[config.mk]
export PLATFORM = asap7
export DESIGN_NAME = layer2_mac_array
export DESIGN_NICKNAME = d
export VERILOG_FILES = /design/src/rtl/layer2_mac_array_pkg.sv /design/src/rtl/layer2_mac_array_sat_mac_lane.sv /design/src/rtl/layer2_mac_array.sv
export SDC_FILE = /design/constraint.sdc
export NUM_CORES = 2
export LEC_CHECK = 0
export ABC_AREA = 1
export BUFFER_PORTS_ARGS = -buffer_cell BUFx2_ASAP7_75t_R
export CAP_MARGIN = 15
export CORE_UTILIZATION = 51
export CORNER = BC
export CTS_CLUSTER_SIZE = 12
export DETAILED_ROUTE_END_ITERATION = 7
export PLACE_DENSITY = 0.71
export SLEW_MARGIN = 20
export SYNTH_ARGS = -nofsm -noshare
export SYNTH_HDL_FRONTEND = slang
export SYNTH_SLANG_ARGS = --single-unit
[constraint.sdc]
# times in ps, capacitances in fF
create_clock -name clk -period 2110 [get_ports clk]
set_clock_uncertainty 20 [all_clocks]
set_input_delay 105.5 -clock clk [delete_from_list [all_inputs] [get_ports clk]]
set_output_delay 105.5 -clock clk [all_outputs]
set_load 0.5 [all_outputs]
[src/rtl/layer2_mac_array_pkg.sv]
// Shared constants and FSM encoding for the Layer-2 multiply-accumulate engine.
package layer2_mac_array_pkg;

    localparam int RELU_NODES           = 20;
    localparam int RELU_INDEX_WIDTH     = 5;
    localparam int LAYER_2_IN_BIT_WIDTH = 8;
    localparam int OUT_NODES            = 10;
    localparam int WEIGHT_W             = 8;
    localparam int ACC_W                = 24;

    typedef enum logic [2:0] {
        IDLE   = 3'd0,
        DEQ_HI = 3'd1,
        DEQ_LO = 3'd2,
        FETCH  = 3'd3,
        MAC    = 3'd4,
        DONE   = 3'd5
    } mac_state_t;

endpackage

[src/rtl/layer2_mac_array_sat_mac_lane.sv]
// One accumulator lane: acc <= sat(acc + unsigned value * signed weight),
// with a synchronous clear that takes priority over the accumulate.
module sat_mac_lane #(
    parameter int IN_W     = 8,
    parameter int WEIGHT_W = 8,
    parameter int ACC_W    = 24
) (
    input  logic                clk,
    input  logic                reset,
    input  logic                clear,
    input  logic                enable,
    input  logic [IN_W-1:0]     value,
    input  logic [WEIGHT_W-1:0] weight,
    output logic [ACC_W-1:0]    acc
);

    localparam int PROD_W = IN_W + 1 + WEIGHT_W;
    // The sum is one bit wider than the wider operand so it can never wrap,
    // even when the accumulator is narrower than a single product.
    localparam int SUM_W  = ((ACC_W > PROD_W) ? ACC_W : PROD_W) + 1;
    localparam int PAD_W  = SUM_W - ACC_W + 1;

    logic signed [PROD_W-1:0] value_ext;
    logic signed [PROD_W-1:0] weight_ext;
    logic signed [PROD_W-1:0] product;
    logic signed [SUM_W-1:0]  sum;
    logic signed [SUM_W-1:0]  max_val;
    logic signed [SUM_W-1:0]  min_val;
    logic [ACC_W-1:0]         next_acc;

    always_comb begin
        value_ext  = PROD_W'($signed({1'b0, value}));
        weight_ext = PROD_W'($signed(weight));
        product    = value_ext * weight_ext;
        max_val    = $signed({{PAD_W{1'b0}}, {(ACC_W-1){1'b1}}});
        min_val    = $signed({{PAD_W{1'b1}}, {(ACC_W-1){1'b0}}});
        sum        = SUM_W'($signed(acc)) + SUM_W'(product);
        if (sum > max_val) begin
            next_acc = max_val[ACC_W-1:0];
        end else if (sum < min_val) begin
            next_acc = min_val[ACC_W-1:0];
        end else begin
            next_acc = sum[ACC_W-1:0];
        end
    end

    always_ff @(posedge clk or posedge reset) begin
        if (reset) begin
            acc <= '0;
        end else if (clear) begin
            acc <= '0;
        end else if (enable) begin
            acc <= next_acc;
        end
    end

endmodule

[src/rtl/layer2_mac_array.sv]
// Layer-2 MAC engine: drains the ReLU node queue, fetches each node's weight
// row and accumulates value * weight into one saturating lane per output node.
module layer2_mac_array #(
    parameter int RELU_NODES       = layer2_mac_array_pkg::RELU_NODES,
    parameter int RELU_INDEX_WIDTH = layer2_mac_array_pkg::RELU_INDEX_WIDTH,
    parameter int IN_W             = layer2_mac_array_pkg::LAYER_2_IN_BIT_WIDTH,
    parameter int OUT_NODES        = layer2_mac_array_pkg::OUT_NODES,
    parameter int WEIGHT_W         = layer2_mac_array_pkg::WEIGHT_W,
    parameter int ACC_W            = layer2_mac_array_pkg::ACC_W
) (
    input  logic                          clk,
    input  logic                          reset,
    input  logic                          start,
    input  logic                          queueEmpty,
    input  logic [RELU_INDEX_WIDTH-1:0]   indexIn,
    input  logic [IN_W-1:0]               nodeValueIn,
    output logic                          dequeue,
    output logic [RELU_INDEX_WIDTH-1:0]   weightIndex,
    input  logic [OUT_NODES*WEIGHT_W-1:0] weightRow,
    output logic [OUT_NODES*ACC_W-1:0]    accOut,
    output logic                          busy,
    output logic                          done
);

    import layer2_mac_array_pkg::*;

    if (RELU_NODES > (2 ** RELU_INDEX_WIDTH) - 1) begin : g_index_width_check
        $error("RELU_INDEX_WIDTH is too narrow to hold RELU_NODES");
    end

    mac_state_t      state;
    logic [IN_W-1:0] node_value;
    logic            clear_acc;
    logic            mac_en;

    assign clear_acc = (state == IDLE) && start;
    assign mac_en    = (state == MAC);

    // All outputs are registered so dequeue is a clean one-cycle pulse and
    // done lands one cycle after the DONE state.
    always_ff @(posedge clk or posedge reset) begin
        if (reset) begin
            state       <= IDLE;
            dequeue     <= 1'b0;
            weightIndex <= '0;
            node_value  <= '0;
            busy        <= 1'b0;
            done        <= 1'b0;
        end else begin
            done <= 1'b0;
            case (state)
                IDLE: begin
                    if (start) begin
                        busy <= 1'b1;
                        if (queueEmpty) begin
                            state <= DONE;
                        end else begin
                            state   <= DEQ_HI;
                            dequeue <= 1'b1;
                        end
                    end
                end
                DEQ_HI: begin
                    dequeue <= 1'b0;
                    state   <= DEQ_LO;
                end
                DEQ_LO: begin
                    node_value  <= nodeValueIn;
                    weightIndex <= indexIn;
                    state       <= FETCH;
                end
                FETCH: begin
                    state <= MAC;
                end
                MAC: begin
                    if (queueEmpty) begin
                        state <= DONE;
                    end else begin
                        state   <= DEQ_HI;
                        dequeue <= 1'b1;
                    end
                end
                DONE: begin
                    done  <= 1'b1;
                    busy  <= 1'b0;
                    state <= IDLE;
                end
                default: begin
                    state   <= IDLE;
                    dequeue <= 1'b0;
                    busy    <= 1'b0;
                end
            endcase
        end
    end

    // Node 0 sits in the MSBs of both the weight row and the accumulator bus.
    for (genvar k = 0; k < OUT_NODES; k++) begin : g_lane
        sat_mac_lane #(
            .IN_W     (IN_W),
            .WEIGHT_W (WEIGHT_W),
            .ACC_W    (ACC_W)
        ) u_lane (
            .clk    (clk),
            .reset  (reset),
            .clear  (clear_acc),
            .enable (mac_en),
            .value  (node_value),
            .weight (weightRow[(OUT_NODES-1-k)*WEIGHT_W +: WEIGHT_W]),
            .acc    (accOut[(OUT_NODES-1-k)*ACC_W +: ACC_W])
        );
    end

endmodule

== After elaboration in Yosys (flattened, before gate mapping) ==
Cells that the tools add are included.
Storage, ports and cells
  register bits: 259
  bits of input ports: 97
  output and inout bits: 248
  word-level logic and storage cells: 120
Operators by class
  add/sub/neg operators: 10
  multiply operators: 10
  magnitude comparators: 20
  equality and inequality tests: 6
  mux-type cells: 49
  bitwise operators: 2
  reductions and logical operators: 7
Operator list (number)
  two-way mux 24 bit: 40
  adder 24 x 17 -> 25 bit: 10
  greater-than comparator 25 x 24 -> 1 bit (second input constant): 10
  < comparator 25 x 24 -> 1 bit (second input constant): 10
  multiplier 9 x 8 -> 17 bit: 10
  case mux 3 bit (5 select lines): 1
  == test 3 x 2 -> 1 bit (second input constant): 2
  == test 3 bit (second input constant): 2
  two-way mux 3 bit: 2
  two-way mux 1 bit: 4
  AND reduction 2 bit: 2
  OR reduction 4 bit: 1
  == test 3 x 1 -> 1 bit (second input constant): 1
  logical NOT 3 bit: 1
  case mux 1 bit (3 select lines): 1
  OR reduction 3 bit: 1
  inequality test 2 bit (second input constant): 1
  NOT 1 bit: 2
  case mux 1 bit (2 select lines): 1
  nonzero test 2 bit: 1
  logical AND 1 bit: 1

== Logic depth before layout (Yosys ltp) ==
  depth in word-level cells: 7
  mapped depth: 31
  depth with buffers taken out: 27

== Cells and area by module ==
From an unflattened synthesis, not the netlist that was laid out.
Second synthesis, totals
  cells, all modules: 6324
  area total of the unflattened synthesis: 736.144 µm²
By module, submodules not included
  sat_mac_lane (g_lane[0].u_lane ...): instances 6, cells each 624, area each 72.200 µm², sequential area each 9.098 µm²
  sat_mac_lane (g_lane[7].u_lane ...): instances 3, cells each 622, area each 72.652 µm², sequential area each 9.098 µm²
  sat_mac_lane (g_lane[4].u_lane): instances 1, cells each 623, area each 72.142 µm², sequential area each 9.098 µm²
  layer2_mac_array: instances 1, cells each 91, area each 12.845 µm², sequential area each 7.203 µm²

== Worst setup path after synthesis ==
OpenSTA, ideal clock, no wires.
  path kind: register -> register
  start point: register node_value[0]
  end point: register g_lane[5].u_lane.acc[5]
  library setup time: 15.2 ps
  arrival time: 689.5 ps
  data required time: 2074.8 ps
  slack: 1385.3 ps
  cell stages (with the launch flop): 30
  buffers on the path: 6
  clock period less this slack: 724.7 ps
  cells stage by stage: DFFASRHQNx1 -> INVx2 -> BUFx2 -> BUFx2 -> BUFx2 -> BUFx2 -> BUFx2 -> NAND2x1 -> FAx1 -> FAx1 -> INVx1 -> XOR2x2 -> FAx1 -> XNOR2x2 -> FAx1 -> FAx1 -> INVx1 -> FAx1 -> INVx1 -> AND3x1 -> OR2x2 -> AO21x1 -> NAND2x1 -> OAI21x1 -> AO21x1 -> AOI21x1 -> AOI21x1 -> BUFx4f -> NOR2x1 -> OAI21x1
On the way
  word-level cells in the longest chain between the ends: 7
  elaborated cells between the ends (all ways): 8
  classes of those cells: add/sub: 1; mul: 1; order compare: 2; mux: 4
RTL lines
  start: declaration: RTL line layer2_mac_array.sv:32  | logic [IN_W-1:0] node_value;
  start signal: assignment: RTL line layer2_mac_array.sv:68  | node_value <= nodeValueIn;
  multiplier 9 x 8 -> 17 bit (*): RTL line layer2_mac_array_sat_mac_lane.sv:34  | product = value_ext * weight_ext;
  adder 24 x 17 -> 25 bit (*): RTL line layer2_mac_array_sat_mac_lane.sv:37  | sum = SUM_W'($signed(acc)) + SUM_W'(product);
  < comparator 25 x 24 -> 1 bit: RTL line layer2_mac_array_sat_mac_lane.sv:40  | end else if (sum < min_val) begin
  two-way mux 24 bit: RTL line layer2_mac_array_sat_mac_lane.sv:40
  two-way mux 24 bit (*): RTL line layer2_mac_array_sat_mac_lane.sv:38  | if (sum > max_val) begin
  two-way mux 24 bit (*): RTL line layer2_mac_array_sat_mac_lane.sv:52  | end else if (enable) begin
  two-way mux 24 bit (*): RTL line layer2_mac_array_sat_mac_lane.sv:50  | end else if (clear) begin
  end signal: assignment: RTL line layer2_mac_array_sat_mac_lane.sv:53  | acc <= next_acc;
  end: declaration: RTL line layer2_mac_array_sat_mac_lane.sv:14  | output logic [ACC_W-1:0] acc
Mark *: on every way between the ends. The rest lies on a longest branch, timed or not. The select of a mux whose other input is x is not followed.
A chain may end at the register's enable or synchronous reset.

== Worst setup path in the final report ==
  start point: register node_value[3]
  end point: register g_lane[5].u_lane.acc[5]
The elaborated chain is that of the path after synthesis.

==> metrics <==
global route hottest layer M2; clk root buf BUFx8; max-slew violation count 0; share of layout cells above drive strength 1 23.73%; Area growth syn-to-layout 5.602%; Slew @ Worst Pin 224.8 ps; Post-CTS Setup Repair Bufs 0; FF-to-FF path depth 23; CTS tree done; status finished clean; adder-cell share of the synthesized area 14.73%; number of vias per cell 7.083; H-tree depth 1; xor/xnor share of the synthesized area 14.22%; fmax 1102 MHz; Final ANT Viol Nets 0; worst reg2reg startpoint node_value[3]$_DFFE_PP0P_; # fillers 7635; worst-path fanout max 23; Tcrit/Tclk final 43.01%; Setup Crit Path Kind reg -> reg; Overflow after GRT 0; first-pass GRT wire length 24820 um; Simple-Gate Fraction of Synth Area 31.47%; drt pass-1 iters 4; vias in the first global route 47700; most instantiated cells after synthesis INVx1 (1263), NOR2x1 (829), NAND2x1 (704), XOR2x2 (556), FAx1 (491); M3 routed WL 7949 um; # setup viols final 0; RR Endpoint g_lane[5].u_lane.acc[5]$_DFFE_PP0P_; M2 wire length 5663 um; Die Wd 39.26 um; largest family of logic cells by synthesized area simple AND/OR/NAND/NOR gates; Setup crit end kind flip-flop; port bufs 344; CTS Buf Count 25; Period minus WS final 907.5 ps; DRC violations left 0; min-delay src g_lane[2].u_lane.acc[7]$_DFFE_PP0P_; Clock Latency Late Sink 80 ps; syn_area_per_cell 0.1136 um2; Hold Buf Count CTS 0; asr flop ratio synth 100.0%; count of cell types in the netlist 42; M4 wire len 1717 um; vias 49570; M3 GRT Util 26.17%; Ant. Diodes 0; unrepaired setup endpoints after global routing no; Site Rows 137; wire length per cell 2.261 um; placed cells 6969; area leader, netlist FAx1; Arr. time, crit path 950 ps; most common cell in the netlist INVx1; worst hold slack 26.68 ps; hold-critical path endpoint g_lane[2].u_lane.acc[7]$_DFFE_PP0P_; register area share after synthesis 13.86%; DIE HEIGHT 39.26 um; Ys Warns 1; Post-Syn Area 708.2 um2; core area 1376 um2; Global Route M4 Usage 2.819%; clock transition at the registers of the reported paths 12 ps; min-delay worst type reg -> reg; WHS Path Cells 2; slew margin rel. 29.76%; Final TNS setup 0 ps; fin nets 7244; crit path launch type flip-flop; Req. time, crit path 2153 ps; Reg2Reg Setup Slack 1203 ps; WL final 15820 um; starting density of the core 51.46%; maximum number of pins on one net before global-route repair 86; Hold Vio Cnt, Final 0; Max-Cap Viols 0; initial DRC count 875; post-detail-place hpwl 12470 um; M2 GRT Util 28.94%; complex-gate fraction of the synthesized area 14.88%; all-layer global routing usage 12.38%; Synth Register Bits 259; GPL Wtd Cong 0.5954; area of the die 1542 um2; main area contributors after synthesis FAx1 (14%), DFFASRHQNx1 (14%), XOR2x2 (13%); post-CTS sizing 0; dominant synthesized flop cell DFFASRHQNx1; IO Count 345; Post-Syn Instances 6232; Clock Sinks 259; final cell count without fillers 6998; share of the synthesized area in the top cell type 14.15%; Longest Clk Path Bufs 3
-- cell families after synthesis --
logic type               after synthesis
buffers and inverters               1523
AO/OA/AOI/OAI                        967
AND/OR/NAND/NOR                     2332
other                                  1
flip-flops                           259
XOR/XNOR                             628
adder cells (fa/ha/maj)              522
-- worst max-delay path by stage --
| stage | from | slack [ps] | depth (start not counted) | endpoint |
|---|---|---|---|---|
| after floorplan | node_value[0]$_DFFE_PP0P_ | 1385 | 29 | g_lane[5].u_lane.acc[5]$_DFFE_PP0P_ |
| after global placement | node_value[3]$_DFFE_PP0P_ | 1221 | 23 | g_lane[9].u_lane.acc[0]$_DFFE_PP0P_ |
| after detailed placement | node_value[3]$_DFFE_PP0P_ | 1208 | 23 | g_lane[5].u_lane.acc[5]$_DFFE_PP0P_ |
| after CTS | node_value[3]$_DFFE_PP0P_ | 1215 | 23 | g_lane[4].u_lane.acc[6]$_DFFE_PP0P_ |
| after global routing | node_value[3]$_DFFE_PP0P_ | 1162 | 23 | g_lane[5].u_lane.acc[5]$_DFFE_PP0P_ |
| final | node_value[3]$_DFFE_PP0P_ | 1203 | 23 | g_lane[5].u_lane.acc[5]$_DFFE_PP0P_ |
-- cells in the final DEF (no fill, tap or decap), drive strengths merged --
| cell type | netlist | layout |
|---|---|---|
| OR4 | 7 | 7 |
| DFFASRHQN | 259 | 259 |
| AO22 | 2 | 2 |
| XNOR2 | 72 | 72 |
| AOI211 | 1 | 1 |
| OR2 | 44 | 44 |
| AND4 | 14 | 14 |
| BUF | 247 | 411 |
| OAI22 | 1 | 1 |
| AOI21 | 384 | 384 |
| NAND3 | 227 | 227 |
| TIEHI | 1 | 259 |
| OA21 | 80 | 80 |
| INV | 1276 | 1277 |
| NOR3 | 12 | 12 |
| OA211 | 5 | 5 |
| FA | 491 | 491 |
| MAJ | 31 | 31 |
| AO32 | 29 | 29 |
| OA22 | 1 | 1 |
| AND2 | 339 | 339 |
| AOI221 | 3 | 3 |
| OR3 | 7 | 7 |
| NOR2 | 832 | 832 |
| AO21 | 239 | 239 |
| OAI21 | 212 | 212 |
| AOI22 | 10 | 10 |
| AND3 | 131 | 131 |
| XOR2 | 556 | 556 |
| NAND2 | 719 | 719 |
-- sequential cells by signal (all words and copies together), names as in the netlist --
signal and flops:
weightIndex 5, node_value 8, busy 1, dequeue 1, done 1, g_lane.u_lane.acc 240, state 3
-- area by class of cell --
class / instances / area [um2] / area share, %
tie: 259 / 11.33 / 1.515
timing repair buffer: 386 / 31.06 / 4.153
inverter: 1276 / 56.15 / 7.508
clock inverter: 1 / 0.08748 / 0.01170
clock buffer: 25 / 7.582 / 1.014
sequential: 259 / 98.18 / 13.13
multi-input combinational: 4449 / 533.4 / 71.33
tap: 343 / 10.00 / 1.337
-- layer usage --
metal	up-vias	share of wire, %
M1	18280	-
M2	28270	36
M3	2698	50
M4	305	11
M5	8	3.1
M6	2	0
M7	-	0
-- metrics by stage --
step           worst slack [ps]  utilization, %  cell area [um2]
6_report                   1203           54.34            747.8
2_1_floorplan              1385               -            719.4
3_3_place_gp               1221           53.55            737.0
3_5_place_dp               1208           53.71            739.2
4_1_cts                    1215           54.27            746.9
5_1_grt                    1162           54.34            747.8
-- worst max-delay path: stages (launching register included) --
cell and delay (ps):
DFFASRHQNx1 98, INVx2 67, BUFx3 42, NAND2x1 28
FAx1 49, FAx1 38, INVx1 16, FAx1 30
INVx1 14, FAx1 46, FAx1 87, AO21x1 28
OR4x1 29, AOI21x1 15, OAI21x1 11, AOI21x1 18
OAI21x1 12, NAND2x1 13, AOI21x1 14, OAI21x1 15
NOR2x1 11, OAI21x1 88, NAND2x2 26, OAI21x1 17
Power is left out: the tool's default activity adds up to more than one toggle a clock period on the data nets, which glitch-free logic cannot reach.
